`src/rtl/hba_reg_bank_n_if.sv`:
```
// HBA bus bundle: master drives rnw/select/abus/dbus, slave returns
// dbus_slave and xferack_slave.
interface hba_reg_bank_n_if #(
  parameter int ADDR_WIDTH = 12,
  parameter int DBUS_WIDTH = 8
);
  logic                  hba_rnw;
  logic                  hba_select;
  logic [ADDR_WIDTH-1:0] hba_abus;
  logic [DBUS_WIDTH-1:0] hba_dbus;
  logic [DBUS_WIDTH-1:0] hba_dbus_slave;
  logic                  hba_xferack_slave;

  modport master (
    output hba_rnw,
    output hba_select,
    output hba_abus,
    output hba_dbus,
    input  hba_dbus_slave,
    input  hba_xferack_slave
  );

  modport slave (
    input  hba_rnw,
    input  hba_select,
    input  hba_abus,
    input  hba_dbus,
    output hba_dbus_slave,
    output hba_xferack_slave
  );
endinterface

```
`src/rtl/hba_reg_bank_n.sv`:
```
// HBA slave register bank: NUM_REGS registers with RO / clear-on-read
// attributes, per-register bus strobes and a parent-side write path.
// Ports: hba_clk, hba_reset (async, active high), bus (HBA slave
// modport), slv_regs (contents), slv_regs_in/slv_wr_en (parent writes),
// slv_wr_strobe/slv_rd_strobe (one-cycle pulses in the ack cycle).
module hba_reg_bank_n #(
  parameter int DBUS_WIDTH        = 8,
  parameter int PERIPH_ADDR_WIDTH = 4,
  parameter int REG_ADDR_WIDTH    = 8,
  parameter int ADDR_WIDTH        = PERIPH_ADDR_WIDTH + REG_ADDR_WIDTH,
  parameter int PERIPH_ADDR       = 0,
  parameter int NUM_REGS          = 4,
  parameter logic [NUM_REGS-1:0] RO_MASK  = '0,
  parameter logic [NUM_REGS-1:0] COR_MASK = '0,
  parameter logic [NUM_REGS*DBUS_WIDTH-1:0] RESET_VALUES = '0
) (
  input  logic                           hba_clk,
  input  logic                           hba_reset,
  hba_reg_bank_n_if.slave                bus,
  output logic [NUM_REGS*DBUS_WIDTH-1:0] slv_regs,
  input  logic [NUM_REGS*DBUS_WIDTH-1:0] slv_regs_in,
  input  logic [NUM_REGS-1:0]            slv_wr_en,
  output logic [NUM_REGS-1:0]            slv_wr_strobe,
  output logic [NUM_REGS-1:0]            slv_rd_strobe
);

  typedef enum logic [1:0] {
    IDLE   = 2'd0,
    ACCESS = 2'd1,
    WAIT   = 2'd2
  } state_e;

  state_e                  state_q;
  logic                    addr_hit_q;
  logic                    ack_q;
  logic [DBUS_WIDTH-1:0]   dbus_q;
  logic [NUM_REGS-1:0]     wr_stb_q;
  logic [NUM_REGS-1:0]     rd_stb_q;

  logic [DBUS_WIDTH-1:0]   regs_q [NUM_REGS];
  logic [DBUS_WIDTH-1:0]   regs_d [NUM_REGS];

  logic                      hit;
  logic                      access;
  logic [REG_ADDR_WIDTH-1:0] off;
  logic [NUM_REGS-1:0]       rd_sel;
  logic [NUM_REGS-1:0]       wr_sel;
  logic [DBUS_WIDTH-1:0]     rd_data;

  assign hit = bus.hba_abus[ADDR_WIDTH-1 -: PERIPH_ADDR_WIDTH]
               == PERIPH_ADDR_WIDTH'(PERIPH_ADDR);
  assign off    = bus.hba_abus[REG_ADDR_WIDTH-1:0];
  assign access = (state_q == ACCESS);

  // Offsets past NUM_REGS match no register: read 0, write dropped.
  always_comb begin
    rd_sel  = '0;
    wr_sel  = '0;
    rd_data = '0;
    for (int i = 0; i < NUM_REGS; i++) begin
      if (32'(off) == 32'(i)) begin
        rd_data   = regs_q[i];
        rd_sel[i] = access & bus.hba_rnw;
        wr_sel[i] = access & ~bus.hba_rnw & ~RO_MASK[i];
      end
    end
  end

  // Bus write beats parent write beats clear-on-read.
  always_comb begin
    for (int i = 0; i < NUM_REGS; i++) begin
      regs_d[i] = regs_q[i];
      if (wr_sel[i]) begin
        regs_d[i] = bus.hba_dbus;
      end else if (slv_wr_en[i]) begin
        regs_d[i] = slv_regs_in[i*DBUS_WIDTH +: DBUS_WIDTH];
      end else if (rd_sel[i] & COR_MASK[i]) begin
        regs_d[i] = '0;
      end
    end
  end

  always_ff @(posedge hba_clk or posedge hba_reset) begin
    if (hba_reset) begin
      for (int i = 0; i < NUM_REGS; i++) begin
        regs_q[i] <= RESET_VALUES[i*DBUS_WIDTH +: DBUS_WIDTH];
      end
    end else begin
      for (int i = 0; i < NUM_REGS; i++) begin
        regs_q[i] <= regs_d[i];
      end
    end
  end

  always_ff @(posedge hba_clk or posedge hba_reset) begin
    if (hba_reset) begin
      state_q    <= IDLE;
      addr_hit_q <= 1'b0;
      ack_q      <= 1'b0;
      dbus_q     <= '0;
      wr_stb_q   <= '0;
      rd_stb_q   <= '0;
    end else begin
      // Dropping the hit on ack keeps one select from acking twice.
      addr_hit_q <= (~bus.hba_select | ack_q) ? 1'b0 : hit;
      wr_stb_q   <= '0;
      rd_stb_q   <= '0;
      unique case (state_q)
        IDLE: begin
          ack_q  <= 1'b0;
          dbus_q <= '0;
          if (addr_hit_q) begin
            state_q <= ACCESS;
          end
        end
        ACCESS: begin
          ack_q    <= 1'b1;
          dbus_q   <= bus.hba_rnw ? rd_data : '0;
          rd_stb_q <= rd_sel;
          wr_stb_q <= wr_sel;
          state_q  <= WAIT;
        end
        WAIT: begin
          ack_q   <= 1'b0;
          dbus_q  <= '0;
          state_q <= IDLE;
        end
        default: begin
          ack_q   <= 1'b0;
          dbus_q  <= '0;
          state_q <= IDLE;
        end
      endcase
    end
  end

  assign bus.hba_xferack_slave = ack_q;
  assign bus.hba_dbus_slave    = dbus_q;
  assign slv_wr_strobe         = wr_stb_q;
  assign slv_rd_strobe         = rd_stb_q;

  for (genvar g = 0; g < NUM_REGS; g++) begin : g_pack
    assign slv_regs[g*DBUS_WIDTH +: DBUS_WIDTH] = regs_q[g];
  end

endmodule

```
`src/flat_wrapper.sv`:
```
// flat-port wrapper written by rule: the top's interface ports become plain ports
module hba_reg_bank_n_flat 
#(
  parameter int DBUS_WIDTH        = 8,
  parameter int PERIPH_ADDR_WIDTH = 4,
  parameter int REG_ADDR_WIDTH    = 8,
  parameter int ADDR_WIDTH        = PERIPH_ADDR_WIDTH + REG_ADDR_WIDTH,
  parameter int PERIPH_ADDR       = 0,
  parameter int NUM_REGS          = 4,
  parameter logic [NUM_REGS-1:0] RO_MASK  = '0,
  parameter logic [NUM_REGS-1:0] COR_MASK = '0,
  parameter logic [NUM_REGS*DBUS_WIDTH-1:0] RESET_VALUES = '0
)
  (hba_clk, hba_reset, slv_regs, slv_regs_in, slv_wr_en, slv_wr_strobe, slv_rd_strobe, bus_hba_rnw, bus_hba_select, bus_hba_abus, bus_hba_dbus, bus_hba_dbus_slave, bus_hba_xferack_slave);
  hba_reg_bank_n_if #(.ADDR_WIDTH(ADDR_WIDTH), .DBUS_WIDTH(DBUS_WIDTH)) bus_i ();
  input  logic hba_clk;
  input  logic hba_reset;
  output logic [NUM_REGS*DBUS_WIDTH-1:0] slv_regs;
  input  logic [NUM_REGS*DBUS_WIDTH-1:0] slv_regs_in;
  input  logic [NUM_REGS-1:0] slv_wr_en;
  output logic [NUM_REGS-1:0] slv_wr_strobe;
  output logic [NUM_REGS-1:0] slv_rd_strobe;
  input wire logic [$bits(bus_i.hba_rnw)-1:0] bus_hba_rnw;
  input wire logic [$bits(bus_i.hba_select)-1:0] bus_hba_select;
  input wire logic [$bits(bus_i.hba_abus)-1:0] bus_hba_abus;
  input wire logic [$bits(bus_i.hba_dbus)-1:0] bus_hba_dbus;
  output wire logic [$bits(bus_i.hba_dbus_slave)-1:0] bus_hba_dbus_slave;
  output wire logic [$bits(bus_i.hba_xferack_slave)-1:0] bus_hba_xferack_slave;
  assign bus_i.hba_rnw = bus_hba_rnw;
  assign bus_i.hba_select = bus_hba_select;
  assign bus_i.hba_abus = bus_hba_abus;
  assign bus_i.hba_dbus = bus_hba_dbus;
  assign bus_hba_dbus_slave = bus_i.hba_dbus_slave;
  assign bus_hba_xferack_slave = bus_i.hba_xferack_slave;
  hba_reg_bank_n #(.DBUS_WIDTH(DBUS_WIDTH), .PERIPH_ADDR_WIDTH(PERIPH_ADDR_WIDTH), .REG_ADDR_WIDTH(REG_ADDR_WIDTH), .ADDR_WIDTH(ADDR_WIDTH), .PERIPH_ADDR(PERIPH_ADDR), .NUM_REGS(NUM_REGS), .RO_MASK(RO_MASK), .COR_MASK(COR_MASK), .RESET_VALUES(RESET_VALUES)) u_core (.hba_clk(hba_clk), .hba_reset(hba_reset), .bus(bus_i), .slv_regs(slv_regs), .slv_regs_in(slv_regs_in), .slv_wr_en(slv_wr_en), .slv_wr_strobe(slv_wr_strobe), .slv_rd_strobe(slv_rd_strobe));
endmodule
```
`config.mk`:
```
export PLATFORM = asap7
export DESIGN_NAME = hba_reg_bank_n_flat
export DESIGN_NICKNAME = d
export VERILOG_FILES = /design/src/rtl/hba_reg_bank_n_if.sv /design/src/rtl/hba_reg_bank_n.sv /design/src/flat_wrapper.sv
export SDC_FILE = /design/constraint.sdc
export NUM_CORES = 1
export LEC_CHECK = 0
export BUFFER_PORTS_ARGS = -buffer_cell BUFx2_ASAP7_75t_R
export CORE_MARGIN = 2.5
export CORE_UTILIZATION = 30
export CORNER = WC
export CTS_CLUSTER_SIZE = 25
export DETAILED_ROUTE_END_ITERATION = 8
export GPL_TIMING_DRIVEN = 0
export HOLD_SLACK_MARGIN = 15.0
export PLACE_DENSITY = 0.55
export RECOVER_POWER = 50
export SLEW_MARGIN = 20
export SYNTH_ARGS = -nofsm -noshare
export SYNTH_HDL_FRONTEND = slang
export SYNTH_SLANG_ARGS = --single-unit
export TNS_END_PERCENT = 20
```
`constraint.sdc`:
```
# times in ps, capacitances in fF
create_clock -name hba_clk -period 375 [get_ports hba_clk]
set_input_delay 0 -clock hba_clk [delete_from_list [all_inputs] [get_ports hba_clk]]
set_output_delay 0 -clock hba_clk [all_outputs]
set_load 2 [all_outputs]
```
==> key figures, run 1 <==
Run status
  – Status: complete, no violations

Synthesis
  – Syn Inst Count: 323
  – Largest area contributor in the netlist: DFFASRHQNx1
  – Mean area per synthesized cell: 0.133 um^2
  – Largest family of logic cells by synthesized area: compound AO/OA/AOI/OAI gates
  – Synth warn: 1
  – Compound-Gate Fraction of Synth Area: 0.259
  – Seq/Total Area, Yosys: 0.459
  – Simple-gate share of the synthesized area: 0.170
  – Largest cells by area after synthesis: DFFASRHQNx1, AO21x1, OA21x2
  – Xor/xnor share of the synthesized area: 0
  – Post-synth cell types: 23
  – Synth Register Bits: 52
  – Top-area cell type share of the netlist area: 0.459
  – Adder-cell share of the synthesized area: 0
  – Post-Syn Area: 42.9 um^2

Clock network
  – CTS tree: done
  – Inserted Clock Buffers: 5
  – CTS H-tree lvls: 2
  – Clock sinks: 52
  – Skew-Pair Late Insertion Delay: 85 ps
  – Clock-pin slew on the worst setup and hold paths: 42 ps
  – CTS root buffer: BUFx4
  – CTS Buffer Depth: 2

Die
  – Core area: 138 um^2
  – Die area: 288 um^2
  – Die height: 17.0 um
  – Cell Rows: 43
  – Io pins: 109
  – Initial Util: 0.311
  – Die W: 17.0 um

Detailed routing
  – Final wirelength: 1410 um
  – # DRC: 0
  – Initial DRT Pass Iterations: 4
  – Drt wl/cell: 2.00 um
  – Via count: 4044
  – Vias per cell: 5.74
  – Initial DRC Count: 82
  – Post-route ant nets: 0

Power
  – Leak pwr: 701 nW
  – Seq pwr share: 0.408
  – PwrDens: 3880 nW/um^2
  – Clock power share: 0.275
  – NetSw: 0.0821 mW
  – Comb pwr share: 0.317
  – Sw frac: 0.321
  – Worst VDD drop: 1.62 mV
  – Internal power: 0.173 mW

Global routing
  – Pin count of the biggest net entering global routing: 24
  – Vias in the first global route: 3925
  – Gr ovfl total: 0
  – All-Layer GR Usage: 0.0579
  – First-pass GRT wire length: 2090 um

Hold path
  – Cell depth of the worst hold path: 5
  – Worst Hold Class: input pin to flop

Setup path
  – CP Capture Type: flop
  – Setup CP Type: flop to flop
  – Critical path required time: 456 ps
  – CP Launch Type: flop
  – Crit path max fanout: 8
  – Worst Reg-to-Reg Cells: 5
  – Critical Path AT: 444 ps

Timing
  – Worst setup margin: 11.2 ps
  – Tmin final: 364 ps
  – Worst slew pin tran: 158 ps
  – Fmax: 2.75 GHz
  – Hold Vio Cnt, Final: 0
  – Pins Over Slew Limit: 0
  – Final Skew: 5.80 ps
  – Worst hold slack: 16.5 ps
  – Relative slew slack: 0.506
  – Post-route clock period utilization: 0.970
  – RSZ-0062 raised after global routing: true
  – Final setup fails: 0

Final layout
  – Most frequent cells in the layout: BUFx2, INVx1, AO21x1
  – Final instance area: 65.9 um^2
  – Antenna diodes: 0
  – Fillcell total: 797
  – Share of layout cells above drive strength 1: 0.521
  – Post-route insts no fill: 704
  – # nets final: 677
  – Most common cell after layout, fill and taps aside: BUFx2
  – Area Growth Syn to Fin: 53.5%

Placed design
  – Gpl congestion: 0.545
  – DP Worst Slack: -12.8 ps
  – Cells after DPL: 565
  – DP Area: 55.6 um^2
  – DP HPWL: 1090 um
  – # port buffers: 103

Run
  – Max-cap viol count: 0
## metal layers
layer | vias up | global-route usage | wire length [um]
M7 | - | 0 | 0
M6 | 0 | 0 | 0
M5 | 0 | 0.0264 | 99
M4 | 72 | 0.0273 | 157
M3 | 239 | 0.118 | 663
M2 | 2144 | 0.111 | 485
M1 | 1589 | - | -
## Yosys cell counts (all sizes together)
| library cell | count |
|---|---|
| NAND2 | 3 |
| TIEHI | 1 |
| NOR2 | 41 |
| OR2 | 1 |
| OA21 | 41 |
| AND2 | 3 |
| OA22 | 8 |
| AOI21 | 8 |
| OR3 | 19 |
| AND3 | 2 |
| AND4 | 1 |
| DFFASRHQN | 52 |
| AND5 | 4 |
| INV | 59 |
| OR4 | 5 |
| AO21 | 55 |
| BUF | 20 |
## worst paths after layout
path,from,endpoint,slack [ps]
hold reg to reg,u_core.addr_hit_q,u_core.state_q[0],91
hold / removal,slv_wr_en[3],u_core.slv_regs[28],16
setup reg to reg,u_core.state_q[0],u_core.slv_regs[24],11
max in group asynchronous,hba_reset,u_core.slv_regs[8],262
setup / recovery,u_core.state_q[0],u_core.slv_regs[24],11
min in group asynchronous,hba_reset,u_core.slv_regs[18],47
## cells by family (layout without fill, tap and decap cells)
kind of cell	count (synthesis)	count (layout)
other	1	52
AOI/OAI and AO/OA	112	112
DFF	52	52
and+or+nand+nor	79	79
buffers and inverters	79	323
## flip-flops by register name, summed over array words and instances, names as in the netlist
name                          flops
u_core.state_q                    2
u_core.slv_rd_strobe              4
u_core.addr_hit_q                 1
u_core.bus.hba_xferack_slave      1
u_core.slv_wr_strobe              4
u_core.bus.hba_dbus_slave         8
u_core.slv_regs                  32
## worst max-delay path, cell delays in order, from the launching register on
cell         delay (ps)
DFFASRHQNx1         101
BUFx3                39
OR3x1                48
BUFx6f               34
OR4x2                90
OA21x2               47
## area by class of cell
cell class | instances | area [um^2] | share of cell area
Multi-Input combinational cell | 191 | 18.4 | 0.279
Timing Repair Buffer | 236 | 17.3 | 0.263
Clock inverter | 1 | 0.0729 | 0.00111
Sequential cell | 52 | 19.7 | 0.299
Clock buffer | 7 | 0.787 | 0.0120
Tap cell | 86 | 2.51 | 0.0381
Buffer | 20 | 2.23 | 0.0339
Inverter | 59 | 2.58 | 0.0392
Tie cell | 52 | 2.27 | 0.0345
## metrics by stage
stage / util / TNS [ps] / power [mW]
2_1_floorplan: - / 0 / 0.146
5_1_grt: 0.478 / -1.21 / 0.267
6_report: 0.478 / 0 / 0.256
3_5_place_dp: 0.403 / -97.2 / 0.171
3_3_place_gp: 0.400 / -66.6 / 0.169
4_1_cts: 0.472 / 0 / 0.257
## power groups by stage
stage / clock (mW) / sequential, mW / combinational, mW
after floorplan: 0 / 0.106 / 0.0402
after global placement: 0 / 0.107 / 0.0618
after detailed placement: 0 / 0.107 / 0.0633
after CTS: 0.0720 / 0.104 / 0.0807
after global routing: 0.0759 / 0.105 / 0.0857
final: 0.0703 / 0.104 / 0.0811
## repair_timing
item,CTS,global route
cloned,0,0
setup buffers,1,3
setup endpoints to repair,8,16
resized for setup,1,3
pin swaps,0,5
hold buffers,117,10
endpoints found under the hold margin,99,15
Note: power is estimated with default switching activity, not from simulation.
==> inputs of run 2 (changes only) <==
--- a/config.mk
+++ b/config.mk
@@ -7,13 +7,13 @@
 export LEC_CHECK = 0
 export BUFFER_PORTS_ARGS = -buffer_cell BUFx2_ASAP7_75t_R
 export CORE_MARGIN = 2.5
-export CORE_UTILIZATION = 30
+export CORE_UTILIZATION = 52
 export CORNER = WC
 export CTS_CLUSTER_SIZE = 25
 export DETAILED_ROUTE_END_ITERATION = 8
 export GPL_TIMING_DRIVEN = 0
 export HOLD_SLACK_MARGIN = 15.0
-export PLACE_DENSITY = 0.55
+export PLACE_DENSITY = 0.84
 export RECOVER_POWER = 50
 export SLEW_MARGIN = 20
 export SYNTH_ARGS = -nofsm -noshare
==> constraint.sdc (replaced) <==
# times in ps, capacitances in fF
create_clock -name hba_clk -period 370 [get_ports hba_clk]
set_input_delay 0 -clock hba_clk [delete_from_list [all_inputs] [get_ports hba_clk]]
set_output_delay 0 -clock hba_clk [all_outputs]
set_load 2 [all_outputs]
==> run 2 against run 1 <==
Non-clock buffer count up 18. Sequential cell count unchanged. Hold slack better by 1.2 ps. Design area up 0.75%. Global-route usage up 2.5 points. Count of clock-buffer cells in the layout up 1. Sequential share of layout area down 0.22 points. Worst setup slack worse by 9.8 ps. Largest cell class is now non-clock buffers.
==> key figures, run 2 (synthesis results as in run 1) <==
Run status
  – Status: complete, no violations

Setup path
  – CP Buf/Inv Count: 2 (unchanged)
  – Worst Reg-to-Reg Cells: 5 (unchanged)
  – Number of cells on the critical path: 5 (unchanged)
  – Slowest stage cell, crit path: DFFASRHQNx1
  – Critical Path AT: 455 ps (+10 ps)
  – Largest delay share family, worst path: simple AND/OR/NAND/NOR gates
  – Worst path max stage delay: 113 ps (+12 ps)
  – Critical-path cell list: BUFx3 > OR3x1 > BUFx6f > OR4x2 > OA21x2
  – CP Launch Type: flop
  – Crit path max fanout: 8 (unchanged)
  – Setup CP Type: flop to flop
  – CP Capture Type: flop
  – Critical path required time: 456 ps (about the same)

Final layout
  – Antenna diodes: 0 (unchanged)
  – Post-route insts no fill: 700 (-0.57%)
  – Max FFs per register: 32 (unchanged)
  – Most frequent cells in the layout: BUFx2, INVx1, AO21x1
  – Most common cell after layout, fill and taps aside: BUFx2
  – Share of layout cells above drive strength 1: 0.535 (+0.0136)
  – Area Growth Syn to Fin: 54.7%
  – # nets final: 695 (+2.7%)
  – Fin util: 0.852 (+0.374)

Placed design
  – DP HPWL: 987 um (-9.2%)
  – DP Worst Slack: -16.2 ps (-3.50 ps)
  – Gpl congestion: 0.548 (+0.50%)
  – # port buffers: 103 (unchanged)
  – Cells after DPL: 543 (-3.9%)

Detailed routing
  – Initial DRT Pass Iterations: 4 (unchanged)
  – Final wirelength: 1460 um (+3.6%)
  – Via count: 4350 (+7.6%)
  – # DRC: 0 (unchanged)
  – Vias per cell: 6.21 (+8.2%)
  – Post-route ant nets: 0 (unchanged)
  – Initial DRC Count: 97 (+18%)
  – Drt wl/cell: 2.08 um (+4.2%)

Global routing
  – First-pass GRT wire length: 2080 um (-0.43%)
  – M4 usage: 0.0355 (+0.00817)
  – Pin count of the biggest net entering global routing: 26 (+8.3%)
  – All-Layer GR Usage: 0.0825 (+0.0246)
  – Vias in the first global route: 3987 (+1.6%)
  – Layer with the highest usage: M3
  – M3 Usage GRT: 0.169 (+0.0513)
  – Gr ovfl total: 0 (unchanged)
  – Grt M2 use: 0.166 (+0.0555)

Die
  – Initial Util: 0.551 (+0.240)
  – Cell Rows: 32 (-26%)
  – Die W: 14.1 um (-17%)
  – Core area: 77.9 um^2 (-44%)
  – Io pins: 109 (unchanged)
  – Die area: 198 um^2 (-31%)
  – Die height: 14.1 um (-17%)

Timing
  – Worst slew pin tran: 170 ps (+11.7 ps)
  – RSZ-0062 raised after global routing: true
  – Hold Vio Cnt, Final: 0 (unchanged)
  – Tmin final: 369 ps (+4.83 ps)
  – Final setup fails: 0 (unchanged)
  – Fmax: 2.71 GHz (-1.3%)
  – Pins Over Slew Limit: 0 (unchanged)
  – Relative slew slack: 0.470 (-0.0367)
  – Post-route clock period utilization: 0.996 (+0.0262)
  – Worst setup margin: 1.38 ps (-9.83 ps)
  – Worst hold slack: 17.6 ps (+1.19 ps)
  – Final Skew: 10.6 ps (+4.81 ps)

Power
  – Tot Pwr: 0.253 mW (-0.94%)
  – Worst VDD drop: 1.54 mV (-5.0%)
  – PwrDens: 3820 nW/um^2 (-1.7%)
  – Leak pwr: 715 nW (+1.9%)

Clock network
  – CTS tree: done
  – CTS H-tree lvls: 2 (unchanged)
  – CTS root buffer: BUFx2
  – Inserted Clock Buffers: 5 (unchanged)
  – Skew-Pair Late Insertion Delay: 86 ps (about the same)
  – CTS Buffer Depth: 2 (unchanged)
  – Clock sinks: 52 (unchanged)
  – Clock-pin slew on the worst setup and hold paths: 69 ps (+27 ps)

Hold path
  – Worst Hold Class: input pin to flop
  – Cell depth of the worst hold path: 5 (unchanged)

Run
  – Max-cap viol count: 0 (unchanged)
## run 2: changes by cell type in the layout (fill, tap and decap cells not counted), sizes merged
| cell | change |
|---|---|
| INV | -1 |
| BUF | +19 |
## run 2: path summary, 6_finish.rpt
kind                                    from                      endpoint  slack, ps
hold / removal                  slv_wr_en[2]           u_core.slv_regs[22]         18
setup reg to reg           u_core.state_q[0]           u_core.slv_regs[24]          1
max in group asynchronous          hba_reset  u_core.bus.hba_dbus_slave[6]        168
hold reg to reg            u_core.addr_hit_q             u_core.state_q[0]         90
min in group asynchronous          hba_reset       u_core.slv_rd_strobe[0]         48
setup / recovery           u_core.state_q[0]           u_core.slv_regs[24]          1
## run 2: power breakdown
part	internal, mW	switching, mW	total [mW]
clock	0.0221	0.0383	0.0604
sequential	0.0982	0.00791	0.106
combinational	0.0484	0.0377	0.0867
total	0.169	0.0839	0.253
## run 2: worst reg2reg max path, stage by stage (launching register included)
cell and delay, ps:
DFFASRHQNx1 113, BUFx3 41, OR3x1 48, BUFx6f 34
OR4x2 91, OA21x2 45
## run 2: area by class of cell
class / instances / area (um^2)
Tap cell: 64 / 1.87
Fill cell: 340 / 11.5
Multi-Input combinational cell: 191 / 18.4
Timing Repair Buffer: 254 / 18.6
Tie cell: 52 / 2.27
Inverter: 59 / 2.58
Clock buffer: 8 / 0.685
Sequential cell: 52 / 19.7
Buffer: 20 / 2.23
## run 2: metrics by stage
| stage | cell area, um^2 | setup TNS [ps] |
|---|---|---|
| CTS | 64.1 | 0 |
| detailed placement | 55.1 | -115 |
| global placement | 54.5 | -66.9 |
| finish | 66.4 | 0 |
| floorplan | 45.1 | 0 |
| global route | 66.4 | -50.0 |
## run 2: repair_timing
| action | in CTS | in global routing |
|---|---|---|
| setup buffers | 1 | 4 |
| hold endpoints to repair | 99 | 19 |
| resized for setup | 3 | 1 |
| hold buffers | 112 | 32 |
| setup endpoints to repair | 9 | 15 |
| pin swaps | 3 | 14 |
## run 2: metal layers
metal,vias up,routed length (um)
M1,1625,-
M2,2257,428
M3,407,735
M4,61,214
M5,0,78
M6,0,0
M7,-,0
==> inputs of run 3 (changes only) <==
--- a/config.mk
+++ b/config.mk
@@ -7,15 +7,15 @@
 export LEC_CHECK = 0
 export BUFFER_PORTS_ARGS = -buffer_cell BUFx2_ASAP7_75t_R
 export CORE_MARGIN = 2.5
-export CORE_UTILIZATION = 52
+export CORE_UTILIZATION = 54
 export CORNER = WC
+export CTS_BUF_LIST = BUFx4_ASAP7_75t_R BUFx8_ASAP7_75t_R
 export CTS_CLUSTER_SIZE = 25
 export DETAILED_ROUTE_END_ITERATION = 8
 export GPL_TIMING_DRIVEN = 0
-export HOLD_SLACK_MARGIN = 15.0
-export PLACE_DENSITY = 0.84
+export HOLD_SLACK_MARGIN = 8.0
+export PLACE_DENSITY = 0.86
 export RECOVER_POWER = 50
-export SLEW_MARGIN = 20
 export SYNTH_ARGS = -nofsm -noshare
 export SYNTH_HDL_FRONTEND = slang
 export SYNTH_SLANG_ARGS = --single-unit
==> run 3 against run 2 <==
Via count decreased by 8.8%. Register-to-register slack improved by 4 ps. Count of clock-buffer cells in the layout decreased by 3. Core utilization decreased by 3.8 points. Fmax increased by 1.0%. Non-clock buffer count decreased by 54. Die area decreased by 2.4%. Highest routed layer unchanged.
==> key figures, run 3 (synthesis results as in run 1) <==
Final layout
  – Share of layout cells above drive strength 1: 0.492 (-0.0424)
  – Most frequent cells in the layout: BUFx2, INVx1, AO21x1
  – Seq. cell area: 19.7 um^2 (unchanged)
  – # nets final: 641 (-7.8%)
  – Fillcell total: 352 (+3.5%)
  – Most common cell after layout, fill and taps aside: BUFx2
  – Area Growth Syn to Fin: 45.1%
  – Antenna diodes: 0 (unchanged)
  – Max FFs per register: 32 (unchanged)
  – Area of the multi-input gates: 18.4 um^2 (about the same)
  – Final instance area: 62.2 um^2 (-6.2%)

Detailed routing
  – Routed length on M3: 656 um (-11%)
  – Wire length on M4: 224 um (+4.7%)
  – Final wirelength: 1350 um (-7.1%)
  – Initial DRC Count: 88 (-9.3%)
  – Via count: 3968 (-8.8%)
  – Drt wl/cell: 2.10 um (+1.2%)
  – Vias per cell: 6.17 (-0.70%)
  – Initial DRT Pass Iterations: 3 (-1)
  – # DRC: 0 (unchanged)
  – Post-route ant nets: 0 (unchanged)
  – WL M2: 386 um (-9.8%)

Timing
  – Tmin final: 365 ps (-3.73 ps)
  – Worst slew pin tran: 148 ps (-22.1 ps)
  – Final setup fails: 0 (unchanged)
  – Hold Vio Cnt, Final: 0 (unchanged)
  – Final Skew: 5.72 ps (-4.88 ps)
  – Post-route clock period utilization: 0.986 (-0.0101)
  – Pins Over Slew Limit: 0 (unchanged)
  – RSZ-0062 raised after global routing: true
  – Relative slew slack: 0.539 (+0.0692)
  – Post-route setup TNS: 0 ps (unchanged)
  – Fmax: 2.74 GHz (+1.0%)
  – Worst hold slack: 10.4 ps (-7.28 ps)
  – Worst setup margin: 5.11 ps (+3.73 ps)

Die
  – Die height: 13.9 um (-1.2%)
  – Cell Rows: 32 (unchanged)
  – Io pins: 109 (unchanged)
  – Die W: 13.9 um (-1.2%)
  – Core area: 76.5 um^2 (-1.8%)
  – Die area: 194 um^2 (-2.4%)
  – Initial Util: 0.561 (+0.0101)

Power
  – Internal power: 0.160 mW (-5.3%)
  – Comb pwr share: 0.323 (-0.019)
  – Worst VDD drop: 1.47 mV (-4.8%)
  – Seq pwr share: 0.443 (+0.024)
  – Sw frac: 0.331 (-0.000554)
  – NetSw: 0.0793 mW (-5.5%)
  – Clock power share: 0.234 (-0.004)
  – Tot Pwr: 0.240 mW (-5.4%)
  – PwrDens: 3850 nW/um^2 (+0.92%)
  – Leak pwr: 659 nW (-7.8%)

Placed design
  – # port buffers: 103 (unchanged)
  – DP Area: 55.1 um^2 (about the same)
  – DP HPWL: 1010 um (+2.5%)
  – DP Worst Slack: -19.4 ps (-3.18 ps)
  – Gpl congestion: 0.547 (-0.13%)

Setup path
  – Critical Path AT: 444 ps (-11 ps)
  – CP Capture Type: flop
  – Worst setup startpoint: u_core.state_q[0]
  – Crit path max fanout: 8 (unchanged)
  – R2R Setup Slk: 5 ps (+4 ps)
  – FF-to-FF End: u_core.slv_regs[29]
  – Setup CP Type: flop to flop
  – Worst Reg-to-Reg Cells: 4 (-1)
  – CP Launch Type: flop
  – R2R Path Start: u_core.state_q[0]
  – Critical path required time: 449 ps (-8 ps)
  – Critical-path cell list: BUFx3 > OR3x2 > OR4x2 > OA21x2
  – Slowest stage cell, crit path: DFFASRHQNx1
  – Worst path max stage delay: 113 ps (about the same)

Global routing
  – First-pass GRT wire length: 2030 um (-2.1%)
  – Vias in the first global route: 3774 (-5.3%)
  – All-Layer GR Usage: 0.0833 (+0.000766)
  – Pin count of the biggest net entering global routing: 23 (-12%)
  – Gr ovfl total: 0 (unchanged)

Clock network
  – CTS H-tree lvls: 2 (unchanged)
  – CTS Buffer Depth: 2 (unchanged)
  – CTS tree: done
  – Clock sinks: 52 (unchanged)
  – Clock-pin slew on the worst setup and hold paths: 40 ps (-29 ps)
  – CTS root buffer: BUFx4
  – Inserted Clock Buffers: 5 (unchanged)
  – Skew-Pair Late Insertion Delay: 84 ps (-2 ps)

Hold path
  – Hold_sp: bus_hba_dbus[1]
  – Worst Hold Class: input pin to flop
  – Cell depth of the worst hold path: 4 (-1)
  – Hold endpoint: u_core.slv_regs[1]

Run status
  – Status: complete, no violations

Run
  – Max-cap viol count: 0 (unchanged)
run 3: layer usage:
layer	vias up	part of all wire	GRT usage
M3	377	0.48	0.168
M1	1514	-	-
M4	65	0.17	0.0378
M6	0	0	0
M7	-	0	0
M2	2012	0.29	0.164
M5	0	0.064	0.0356
run 3: cell type report:
class,instances,area share
timing repair buffer,201,0.237
inverter,59,0.0417
tap,64,0.0300
multi-input combinational,191,0.296
buffer,19,0.0340
sequential,52,0.317
clock buffer,5,0.00820
tie,52,0.0365
run 3: metrics by stage:
stage,instances,utilization
2_1_floorplan,374,-
3_3_place_gp,541,0.712
3_5_place_dp,543,0.720
4_1_cts,643,0.819
5_1_grt,643,0.813
6_report,643,0.813
run 3: how the worst max path moves through the flow:
stage                     endpoint  slack (ps)  cells past startpoint
2_1_floorplan  u_core.slv_regs[16]          15                      6
3_3_place_gp   u_core.slv_regs[20]         -10                      6
3_5_place_dp   u_core.slv_regs[20]         -19                      6
4_1_cts        u_core.slv_regs[29]           5                      5
5_1_grt        u_core.slv_regs[15]          -2                      5
6_report       u_core.slv_regs[29]           5                      4
run 3: worst max-delay path, delay by kind of cell, from the launching register on:
| kind | cells | cell delay [ps] |
|---|---|---|
| AOI/OAI and AO/OA | 1 | 44 |
| DFF | 1 | 113 |
| buffers and inverters | 1 | 41 |
| and+or+nand+nor | 2 | 161 |
run 3: power by group through the flow:
| stage | Combinational, mW | Sequential [mW] | Clock [mW] |
|---|---|---|---|
| floorplan | 0.0408 | 0.107 | 0 |
| global placement | 0.0618 | 0.109 | 0 |
| detailed placement | 0.0642 | 0.109 | 0 |
| CTS | 0.0779 | 0.106 | 0.0556 |
| global route | 0.0815 | 0.107 | 0.0588 |
| finish | 0.0775 | 0.106 | 0.0560 |
run 3: what timing repair did:
item	in CTS	in global routing
endpoints found under the setup margin	9	25
setup buffers	3	0
pin swaps	1	9
gates resized for setup	3	3
hold endpoints to repair	90	1
hold buffers	92	1
